===== src/rtl/instruction_fetch.sv =====
// Instruction fetch unit: 11-bit PC into a combinational program ROM, 14-bit IR,
// an 8-deep circular return stack for CALL/RET, and an INIT/RUN/SLEEP controller.
module instruction_fetch (
  input  logic        clk,
  input  logic        rst_n,
  output logic [10:0] Rom_addr_out,
  input  logic [13:0] Rom_data_in,
  input  logic        stall,
  input  logic        load_pc,
  input  logic [10:0] load_addr,
  input  logic        call,
  input  logic        ret,
  input  logic        sleep,
  input  logic        wake,
  output logic [13:0] ir_out,
  output logic        ir_valid,
  output logic [10:0] pc_out,
  output logic        stack_overflow,
  output logic        stack_underflow,
  output logic [1:0]  dbg_state_o,
  output logic [3:0]  dbg_count_o
);

  localparam logic [1:0] S_INIT  = 2'd0;
  localparam logic [1:0] S_RUN   = 2'd1;
  localparam logic [1:0] S_SLEEP = 2'd2;

  // Handshake: none; stall is a level hold, redirect requests are sampled
  // once per non-stalled RUN cycle with priority ret > call > load_pc > sleep.

  logic [1:0]  state_q, state_d;
  logic [10:0] pc_q, pc_d;
  logic [13:0] ir_q, ir_d;
  logic        valid_q, valid_d;
  logic [2:0]  ptr_q, ptr_d;
  logic [3:0]  cnt_q, cnt_d;
  logic        ovf_q, ovf_d;
  logic        unf_q, unf_d;
  logic        push;
  logic [2:0]  ptr_m1;
  logic [10:0] stack_q [8];

  assign ptr_m1 = ptr_q - 3'd1;

  always_comb begin
    state_d = state_q;
    pc_d    = pc_q;
    ir_d    = ir_q;
    valid_d = valid_q;
    ptr_d   = ptr_q;
    cnt_d   = cnt_q;
    ovf_d   = ovf_q;
    unf_d   = unf_q;
    push    = 1'b0;
    case (state_q)
      S_INIT: state_d = S_RUN;
      S_RUN: begin
        if (!stall) begin
          if (ret) begin
            // An empty pop still follows the wrapped pointer; only the flag marks it.
            pc_d    = stack_q[ptr_m1];
            valid_d = 1'b0;
            ptr_d   = ptr_m1;
            if (cnt_q == 4'd0) unf_d = 1'b1;
            else               cnt_d = cnt_q - 4'd1;
          end else if (call) begin
            push    = 1'b1;
            pc_d    = load_addr;
            valid_d = 1'b0;
            ptr_d   = ptr_q + 3'd1;
            if (cnt_q == 4'd8) ovf_d = 1'b1;
            else               cnt_d = cnt_q + 4'd1;
          end else if (load_pc) begin
            pc_d    = load_addr;
            valid_d = 1'b0;
          end else if (sleep) begin
            state_d = S_SLEEP;
            valid_d = 1'b0;
          end else begin
            ir_d    = Rom_data_in;
            valid_d = 1'b1;
            pc_d    = pc_q + 11'd1;
          end
        end
      end
      S_SLEEP: begin
        valid_d = 1'b0;
        if (wake) state_d = S_RUN;
      end
      default: state_d = S_INIT;
    endcase
  end

  always_ff @(posedge clk or negedge rst_n) begin
    if (!rst_n) begin
      state_q <= S_INIT;
      pc_q    <= 11'h000;
      ir_q    <= 14'h0000;
      valid_q <= 1'b0;
      ptr_q   <= 3'd0;
      cnt_q   <= 4'd0;
      ovf_q   <= 1'b0;
      unf_q   <= 1'b0;
    end else begin
      state_q <= state_d;
      pc_q    <= pc_d;
      ir_q    <= ir_d;
      valid_q <= valid_d;
      ptr_q   <= ptr_d;
      cnt_q   <= cnt_d;
      ovf_q   <= ovf_d;
      unf_q   <= unf_d;
    end
  end

  // Stack storage is deliberately left out of reset.
  always_ff @(posedge clk) begin
    if (push) stack_q[ptr_q] <= pc_q;
  end

  assign Rom_addr_out    = pc_q;
  assign pc_out          = pc_q;
  assign ir_out          = ir_q;
  assign ir_valid        = valid_q;
  assign stack_overflow  = ovf_q;
  assign stack_underflow = unf_q;
  assign dbg_state_o     = state_q;
  assign dbg_count_o     = cnt_q;

endmodule


===== config.mk =====
export PLATFORM = ihp-sg13g2
export DESIGN_NAME = instruction_fetch
export DESIGN_NICKNAME = d
export VERILOG_FILES = /design/src/rtl/instruction_fetch.sv
export SDC_FILE = /design/constraint.sdc
export NUM_CORES = 1
export LEC_CHECK = 0
export BUFFER_PORTS_ARGS = -buffer_cell sg13g2_buf_2
export CAP_MARGIN = 10
export CELL_PAD_IN_SITES_DETAIL_PLACEMENT = 0
export CELL_PAD_IN_SITES_GLOBAL_PLACEMENT = 1
export CORE_UTILIZATION = 48
export DETAILED_ROUTE_END_ITERATION = 10
export PLACE_DENSITY_LB_ADDON = 0.08
export SLEW_MARGIN = 20
export SYNTH_ARGS = -nofsm -noshare
export SYNTH_HDL_FRONTEND = slang
export SYNTH_SLANG_ARGS = --single-unit

===== constraint.sdc =====
create_clock -name clk -period 1.6 [get_ports clk]
set_input_delay 0.16 -clock clk [delete_from_list [all_inputs] [get_ports clk]]
set_output_delay 0.16 -clock clk [all_outputs]
set_load 0.01 [all_outputs]

After elaboration in Yosys (flattened, before gate mapping)
Memories as Yosys holds them, arrays and structs flattened.
Index checks and enable logic that the tools add are counted.

cells by class
  add/subtract/negate cells = 5
  bitwise operators = 5
  equal/unequal tests = 12
  reduce and logical (&&, ||, !) cells = 12
  multiplexer cells = 29

operators by type and width
  cell                                               count
  2-to-1 mux 11 bit                                  4
  2-to-1 mux 4 bit                                   4
  != test 2 bit (second input constant)              8
  2-to-1 mux 2 bit                                   6
  AND reduction 6 bit                                2
  adder 11 x 1 -> 11 bit (second input constant)     1
  2-to-1 mux 1 bit                                   11
  AND reduction 5 bit                                2
  2-to-1 mux 3 bit                                   2
  one-hot mux 2 bit (3 select lines)                 1
  AND reduction 3 bit                                2
  inverter 1 bit                                     5
  adder 4 x 1 -> 4 bit (second input constant)       1
  == test 4 bit (second input constant)              1
  logical NOT 4 bit                                  1
  != test 4 bit (second input constant)              1
  AND reduction 4 bit                                1
  nonzero test 2 bit                                 2
  subtractor 4 x 1 -> 4 bit (second input constant)  1
  adder 3 x 1 -> 3 bit (second input constant)       1
  subtractor 3 x 1 -> 3 bit (second input constant)  1
  == test 2 x 1 -> 1 bit (second input constant)     1
  == test 2 bit (second input constant)              1
  logical NOT 2 bit                                  1
  2 further kinds                                    2

storage, ports and cells
  register bits = 37
  memory bits (writable) = 88
  memories kept = 1

memory list
  memory   depth  width  read ports  clocked after memory_dff  wr ports  line  RTL
  stack_q  8      11     1           0                         1         41    logic [10:0] stack_q [8];

Longest topological paths before layout
Gate-level depths: netlist of the first run.

  word-level depth = 6
  gate-level depth with buffers = 8
  depth with buffers taken out = 6

Worst setup path before layout of the first run
OpenSTA, ideal clock, no wires.

  path type = register -> register
  from = reg pc_q[3] (netlist: Rom_addr_out[3])
  to = reg pc_q[10] (netlist: Rom_addr_out[10])
  path slack = 0.256 ns
  library setup time = 0.123 ns
  arrival time = 1.221 ns
  period minus slack after synthesis = 1.344 ns
  stages on the path, launching flop included = 9
  path through = dfrbpq_1 -> buf_8 -> and4_1 -> buf_8 -> and3_2 -> and4_2 -> nand4_1 -> o21ai_1 -> o21ai_1

between the ends
  longest elaborated chain between the ends = 5

ends and longest elaborated chain
  element                 line  RTL
  from (decl)             32    logic [10:0] pc_q, pc_d;
  from (signal assigned)  106   pc_q <= pc_d;
  adder 11 x 1 -> 11 bit  82    pc_d = pc_q + 11'd1;
  2-to-1 mux 11 bit       76    end else if (sleep) begin
  2-to-1 mux 11 bit       73    end else if (load_pc) begin
  2-to-1 mux 11 bit       66    end else if (call) begin
  2-to-1 mux 11 bit       59    if (ret) begin

No other way between the ends. The select of a mux whose other input is x is not followed.
A chain may end at the register's enable or synchronous reset.

Final worst setup path of the first run
  from = reg pc_q[1] (netlist: Rom_addr_out[1])
  to = reg pc_q[10] (netlist: Rom_addr_out[10])

Same word-level chain as after synthesis.

==> results of run 1 <==
cells in the final DEF (no fill, tap or decap), drive strengths merged:
cell         count
and2             2
dfrbpq         125
nand2b           5
dlygate4sd3     16
nor2            29
tiehi           88
a22oi           21
a221oi           6
or3              3
nand3           10
xor2             3
or2              1
mux2           111
nand4            3
buf            189
nand2           27
a21oi           23
nor4             1
xnor2            8
inv             21
mux4            10
o21ai           39
nor3             9
and4             3
a21o             8
and3             2
nor2b            9
registers in the layout (all words and copies together), names as in the netlist:
register / count
dbg_count_o: 4
ir_valid: 1
stack_underflow: 1
ptr_q: 3
stack_q: 88
ir_out: 14
dbg_state_o: 2
stack_overflow: 1
Rom_addr_out: 11
cell usage after synthesis, types with 3 or more instances:
master and number:
o21ai_1 39, nor2_1 23, mux2_1 111, nand2_1 27, a21oi_1 23, nor3_1 9
xor2_1 3, nor2b_1 8, a221oi_1 6, nand2b_1 5, nor2_2 6, buf_2 18
xnor2_1 8, buf_1 33, or3_1 3, mux4_1 10, nand3_1 10, buf_8 7
a22oi_1 21, nand4_1 3, dfrbpq_1 125, a21o_1 8, inv_1 17
per-layer routing:
layer   global-route usage  wire [um]  vias to the layer above
Metal2               0.215      11700                     2123
Metal3               0.143      10800                       67
Metal5                   0          0                        -
Metal4                   0        384                        0
Metal1                   -          -                     2394
layout make-up:
| cell class | instances | area [sq um] |
|---|---|---|
| clock buffer | 49 | 1500 |
| clock inverter | 3 | 16.3 |
| fill | 1113 | 8740 |
| inverter | 18 | 99.8 |
| multi-input combinational | 333 | 4450 |
| sequential | 125 | 6120 |
| tie | 88 | 639 |
| timing repair buffer | 156 | 1510 |
worst max-delay path by stage:
stage	depth (start not counted)	to
floorplan	8	Rom_addr_out[10]
global placement	8	stack_q[6][2]
detailed placement	6	Rom_addr_out[10]
CTS	6	Rom_addr_out[10]
global route	6	Rom_addr_out[10]
finish	6	Rom_addr_out[10]
metrics by stage:
step / setup slack, ps / utilization / power, mW / hold WS [ps]
floorplan: 256 / - / 8.53 / 257
global placement: 199 / 0.544 / 9.47 / 273
detailed placement: 174 / 0.544 / 9.51 / 276
CTS: 158 / 0.621 / 13.7 / 8.92
global route: 19.1 / 0.621 / 14.2 / 6.55
finish: 159 / 0.621 / 13.7 / 31.3
timing repair:
item / CTS / global route
endpoints found under the hold margin: 19 / 0
setup buffers: 0 / 0
hold buffers: 16 / 0
power by group:
group          internal (mW)  switching [mW]
logic                   1.64            1.47
clock network           2.96            1.18
registers               5.87           0.531
logic make-up after synthesis:
kind of cell | Yosys count | synth area share
other cells | 1 | 0.000644
mux | 121 | 0.212
xor+xnor | 11 | 0.0142
flops | 125 | 0.543
simple gates | 104 | 0.0810
buf+inv | 78 | 0.0618
compound gates | 97 | 0.0868
==> flow_summary.json, run 1 <==
{
  "via_count": 4584,
  "hp-class": "primary input to flop",
  "crit_slowest_cell": "dfrbpq_1",
  "path_cells": "and4_1 -> and3_2 -> and4_2 -> nand4_1 -> o21ai_1 -> o21ai_1",
  "reg2reg_to": "Rom_addr_out[10]",
  "p_leak_nw": 662,
  "cts-resized-gates": 0,
  "grt_pass1_wl_um": 35100,
  "fmax_ghz": 0.694,
  "cts-htree-levels": 5,
  "postLayoutCellArea_sq_um": 14300,
  "slew_viol_final": 0,
  "port_buffers": 77,
  "dieArea_sq_um": 35400,
  "rr_startpoint": "Rom_addr_out[1]",
  "drtIter0Drc": 246,
  "cellPowerDensity_nw_per_um2": 952,
  "grt_max_degree": 17,
  "numCtsBuffers": 49,
  "wl_per_cell_um": 29.6,
  "finalSetupViolCount": 0,
  "arrival_ps": 1690,
  "finalHoldViolations": 0,
  "rrSetupSlack_ps": 160,
  "clock-root-buffer": "buf_8",
  "ys_ff_latch": 125,
  "path_class": "flop to flop",
  "synth.area.top_cells": "dfrbpq_1 54%, mux2_1 18%, mux4_1 3.4%",
  "hold_depth": 2,
  "diodes": 0,
  "n_tap_cell": 0,
  "max_slew_margin": 0.876,
  "dieHeight_um": 188,
  "place_congestion": 0.575,
  "cpMostUsedCell": "o21ai_1",
  "placed_cell_area_sq_um": 12600,
  "violations": "max-fanout violations",
  "yosysWarnings": 1,
  "grt_use_total": 0.0878,
  "period_share": 0.901,
  "antenna_found_initial": 0,
  "drc": 0,
  "synth_cells": 537,
  "clk_path_buf_depth": 3,
  "cp_slowest_stage_delay_ps": 270,
  "drt_first_pass_iters": 4,
  "synth_cell_type_count": 35,
  "whs_endpoint": "stack_overflow",
  "drv_fanout": 1,
  "crit_fanout": 8,
  "cts_tree": "done",
  "end_kind": "flop",
  "syn_area_per_cell_sq_um": 21.0,
  "overflow": 0,
  "cts_sinks": 125,
  "drive_gt1_frac": 0.192,
  "holdCritStartpoint": "call",
  "die_x_um": 188,
  "viasPerCell": 5.94,
  "ys_seq_area_frac": 0.543,
  "final_cells": 772,
  "layout.nets": 804,
  "vdd_ir_drop_max_mv": 31.6,
  "cp_num_buf_inv": 0,
  "yosys_most_used_dff": "dfrbpq_1",
  "status": "finished with violations",
  "crit_family": "simple AND/OR/NAND/NOR gates",
  "post-route-min-period_ps": 1440,
  "routed_wl_um": 22800,
  "hpwlAfterDp_um": 16600,
  "tns_ps": 0,
  "dp_cells": 704,
  "grt_pass1_vias": 4883,
  "clk_latency_ps": 370,
  "start_util": 0.489,
  "tightest_slew_ps": 311,
  "max-cap-violations": 0,
  "start_kind": "flop",
  "critPathRequiredTime_ps": 1850,
  "fin_skew_ps": 8.84,
  "clk_transition_reported_paths_ps": 20,
  "synth_top_area_share": 0.543,
  "reg2regPathDepth": 6,
  "yosysTopAreaCell": "dfrbpq_1",
  "placementRows": 40,
  "rsz0062_at_grt": "no",
  "startpoint": "Rom_addr_out[1]",
  "ant_nets": 0,
  "ios": 78,
  "area_growth_pct": 27.1,
  "synth_area_sq_um": 11300,
  "core-area_sq_um": 23100
}
No activity file was read; power rests on OpenSTA's default activity.
==> inputs of run 2 (changes only) <==
--- a/config.mk
+++ b/config.mk
@@ -5,11 +5,12 @@
 export SDC_FILE = /design/constraint.sdc
 export NUM_CORES = 1
 export LEC_CHECK = 0
+export ABC_AREA = 1
 export BUFFER_PORTS_ARGS = -buffer_cell sg13g2_buf_2
 export CAP_MARGIN = 10
 export CELL_PAD_IN_SITES_DETAIL_PLACEMENT = 0
 export CELL_PAD_IN_SITES_GLOBAL_PLACEMENT = 1
-export CORE_UTILIZATION = 48
+export CORE_UTILIZATION = 46
 export DETAILED_ROUTE_END_ITERATION = 10
 export PLACE_DENSITY_LB_ADDON = 0.08
 export SLEW_MARGIN = 20
==> run 2 against run 1 <==
The run still ends with max-fanout violations unresolved. Count of clock-buffer cells in the layout stayed put. Setup slack gained 3.2 ps. First-iteration DRC count is 17% lower. Critical path type unchanged. Clock skew decreased by 2.8 ps.
==> flow_summary.json, run 2 <==
{
  "status": "finished with violations",
  "violations": "max-fanout violations",
  "area_growth_pct": 30.9,
  "grt_max_degree": 17,
  "grt_pass1_vias": 5132,
  "cp_slowest_stage_delay_ps": 200,
  "clk_transition_reported_paths_ps": 20,
  "synth_area_sq_um": 10500,
  "drt_first_pass_iters": 4,
  "max_slew_margin": 0.861,
  "cp_num_buf_inv": 3,
  "synth.area.top_cells": "dfrbpq_1 58%, o21ai_1 9.1%, nand2_1 8.0%",
  "cts-resized-gates": 0,
  "synth.most_common_cell": "dfrbpq_1",
  "n_fill_cell": 1129,
  "dieHeight_um": 186,
  "drtIter0Drc": 205,
  "yosys_most_used_dff": "dfrbpq_1",
  "cellPowerDensity_nw_per_um2": 973,
  "viasPerCell": 5.78,
  "diodes": 0,
  "hp-class": "primary input to flop",
  "cts_sinks": 125,
  "cts_setup_buffers": 0,
  "synth_comb_area_leader": "compound AO/OA/AOI/OAI gates",
  "yosysTopAreaCell": "dfrbpq_1",
  "crit_fanout": 8,
  "post-route-min-period_ps": 1440,
  "clock-root-buffer": "buf_8",
  "dieArea_sq_um": 34600,
  "fmax_ghz": 0.696,
  "finalSetupViolCount": 0,
  "synth_compound_area_frac": 0.168,
  "syn_area_per_cell_sq_um": 17.2,
  "routed_wl_um": 22400,
  "wl_per_cell_um": 26.0,
  "start_kind": "flop",
  "muxShareOfSynthArea": 0.0242,
  "synthTopCellsByCount": "125 x dfrbpq_1, 116 x nand2_1, 105 x o21ai_1, 45 x a22oi_1, 31 x inv_1",
  "largest_reg_flops": 88,
  "vdd_ir_drop_max_mv": 6.73,
  "ios": 78,
  "comb_power_share": 0.204,
  "place_congestion": 0.436,
  "overflow": 0,
  "die_x_um": 186,
  "synth_top_area_share": 0.583,
  "yosysWarnings": 1,
  "tns_ps": 0,
  "slew_viol_final": 0,
  "critPathRequiredTime_ps": 1840,
  "cpMostUsedCell": "nand2_2",
  "hpwlAfterDp_um": 16300,
  "synth_cells": 609,
  "ys_ff_latch": 125,
  "layout_common_cells": "125 x dfrbpq_1, 116 x nand2_1, 105 x o21ai_1",
  "p_int_mw": 9.98,
  "crit_family": "simple AND/OR/NAND/NOR gates",
  "fin_skew_ps": 6.00,
  "synth_xor_area_frac": 0.0138,
  "grt_pass1_wl_um": 34300,
  "synth_cell_type_count": 27,
  "finalHoldViolations": 0,
  "numCtsBuffers": 49,
  "tightest_slew_ps": 349,
  "path_class": "flop to flop",
  "drc": 0,
  "port_buffers": 77,
  "drv_fanout": 1,
  "drive_gt1_frac": 0.188,
  "yosys.area_share.simple": 0.156,
  "p_leak_nw": 625,
  "ys_seq_area_frac": 0.583,
  "power_mw": 13.4,
  "cts_tree": "done",
  "clk_path_buf_depth": 3,
  "top_register": "stack_q",
  "placementRows": 39,
  "seqPwrFrac": 0.483,
  "antenna_found_initial": 0,
  "power_switching_mw": 3.40,
  "n_tap_cell": 0,
  "p_sw_frac": 0.254,
  "rsz0062_at_grt": "no",
  "start_util": 0.473,
  "crit_slowest_cell": "dfrbpq_1",
  "period_share": 0.899,
  "ant_nets": 0,
  "layout.nets": 893,
  "final_common_cell": "dfrbpq_1",
  "core-area_sq_um": 22200,
  "postCtsHoldBufs": 16,
  "end_kind": "flop",
  "via_count": 4979,
  "clockPowerShare": 0.312,
  "path_cells": "inv_1 -> nor3_2 -> inv_2 -> nor2_1 -> nand2_2 -> nor2_2 -> nand2_2 -> buf_1 -> o21ai_1",
  "cts-htree-levels": 5,
  "grt_use_total": 0.0881,
  "clk_latency_ps": 370,
  "max-cap-violations": 0,
  "arrival_ps": 1670
}
[run 2: cell types whose count changed after synthesis, sizes merged, moves of 7 or more]
cell / before / now
mux4: 10 / 0
a22oi: 21 / 45
nand2: 27 / 126
inv: 18 / 33
nand3: 10 / 19
nor2b: 9 / 1
buf: 60 / 46
mux2: 111 / 14
o21ai: 39 / 105
nand4: 3 / 10
[run 2: cell type report]
type | instances | area [sq um] | area share
Inverter | 33 | 183 | 0.0133
Tie cell | 88 | 639 | 0.0465
Clock buffer | 49 | 1500 | 0.109
Sequential cell | 125 | 6120 | 0.445
Multi-Input combinational cell | 404 | 3800 | 0.277
Clock inverter | 3 | 16.3 | 0.00119
Timing Repair Buffer | 159 | 1480 | 0.108
[run 2: power by group through the flow]
stage	combinational, mW	clock [mW]	sequential, mW
2_1_floorplan	1.61	0	6.42
6_report	2.74	4.18	6.46
3_3_place_gp	2.65	0	6.46
5_1_grt	3.07	4.37	6.56
4_1_cts	2.75	4.20	6.46
3_5_place_dp	2.70	0	6.48
[run 2: path summary, 6_finish.rpt]
path	from	to	slack, ps	cells after the start
worst max-delay path	dbg_state_o[0]	stack_q[2][6]	160	9
worst min-delay path	stall	stack_underflow	40	4
worst max register to register	dbg_state_o[0]	stack_q[2][6]	160	9
worst min register to register	stack_underflow	stack_underflow	280	1
max in group asynchronous	rst_n	ir_out[10]	780	4
min in group asynchronous	rst_n	stack_overflow	370	2
[run 2: per-layer routing]
layer / track usage / up-vias / wire length (um)
Metal1: - / 2616 / -
Metal2: 0.210 / 2292 / 11400
Metal3: 0.148 / 71 / 10600
Metal4: 0.000129 / 0 / 500
Metal5: 0 / - / 0
[run 2: kinds of logic after synthesis]
family | count (synthesis)
mux | 14
xor+xnor | 10
compound gates | 182
simple gates | 198
buf+inv | 79
flops | 125
other cells | 1
[run 2: per-stage QoR]
stage | setup WS (ps) | std cells | hold WS, ps | cell area, sq um | util
after floorplan | 408 | 696 | 257 | 11100 | -
after global placement | 175 | 793 | 272 | 12000 | 0.538
after detailed placement | 150 | 793 | 274 | 12000 | 0.538
after CTS | 147 | 861 | 21.9 | 13700 | 0.619
after global routing | 19.4 | 861 | 32.7 | 13700 | 0.619
final | 162 | 861 | 36.9 | 13700 | 0.619
[run 2: worst min-delay path, cell delays in order]
cell and delay, ps:
buf_2 60, nor3_2 50, nand3_1 50, nand2b_1 50
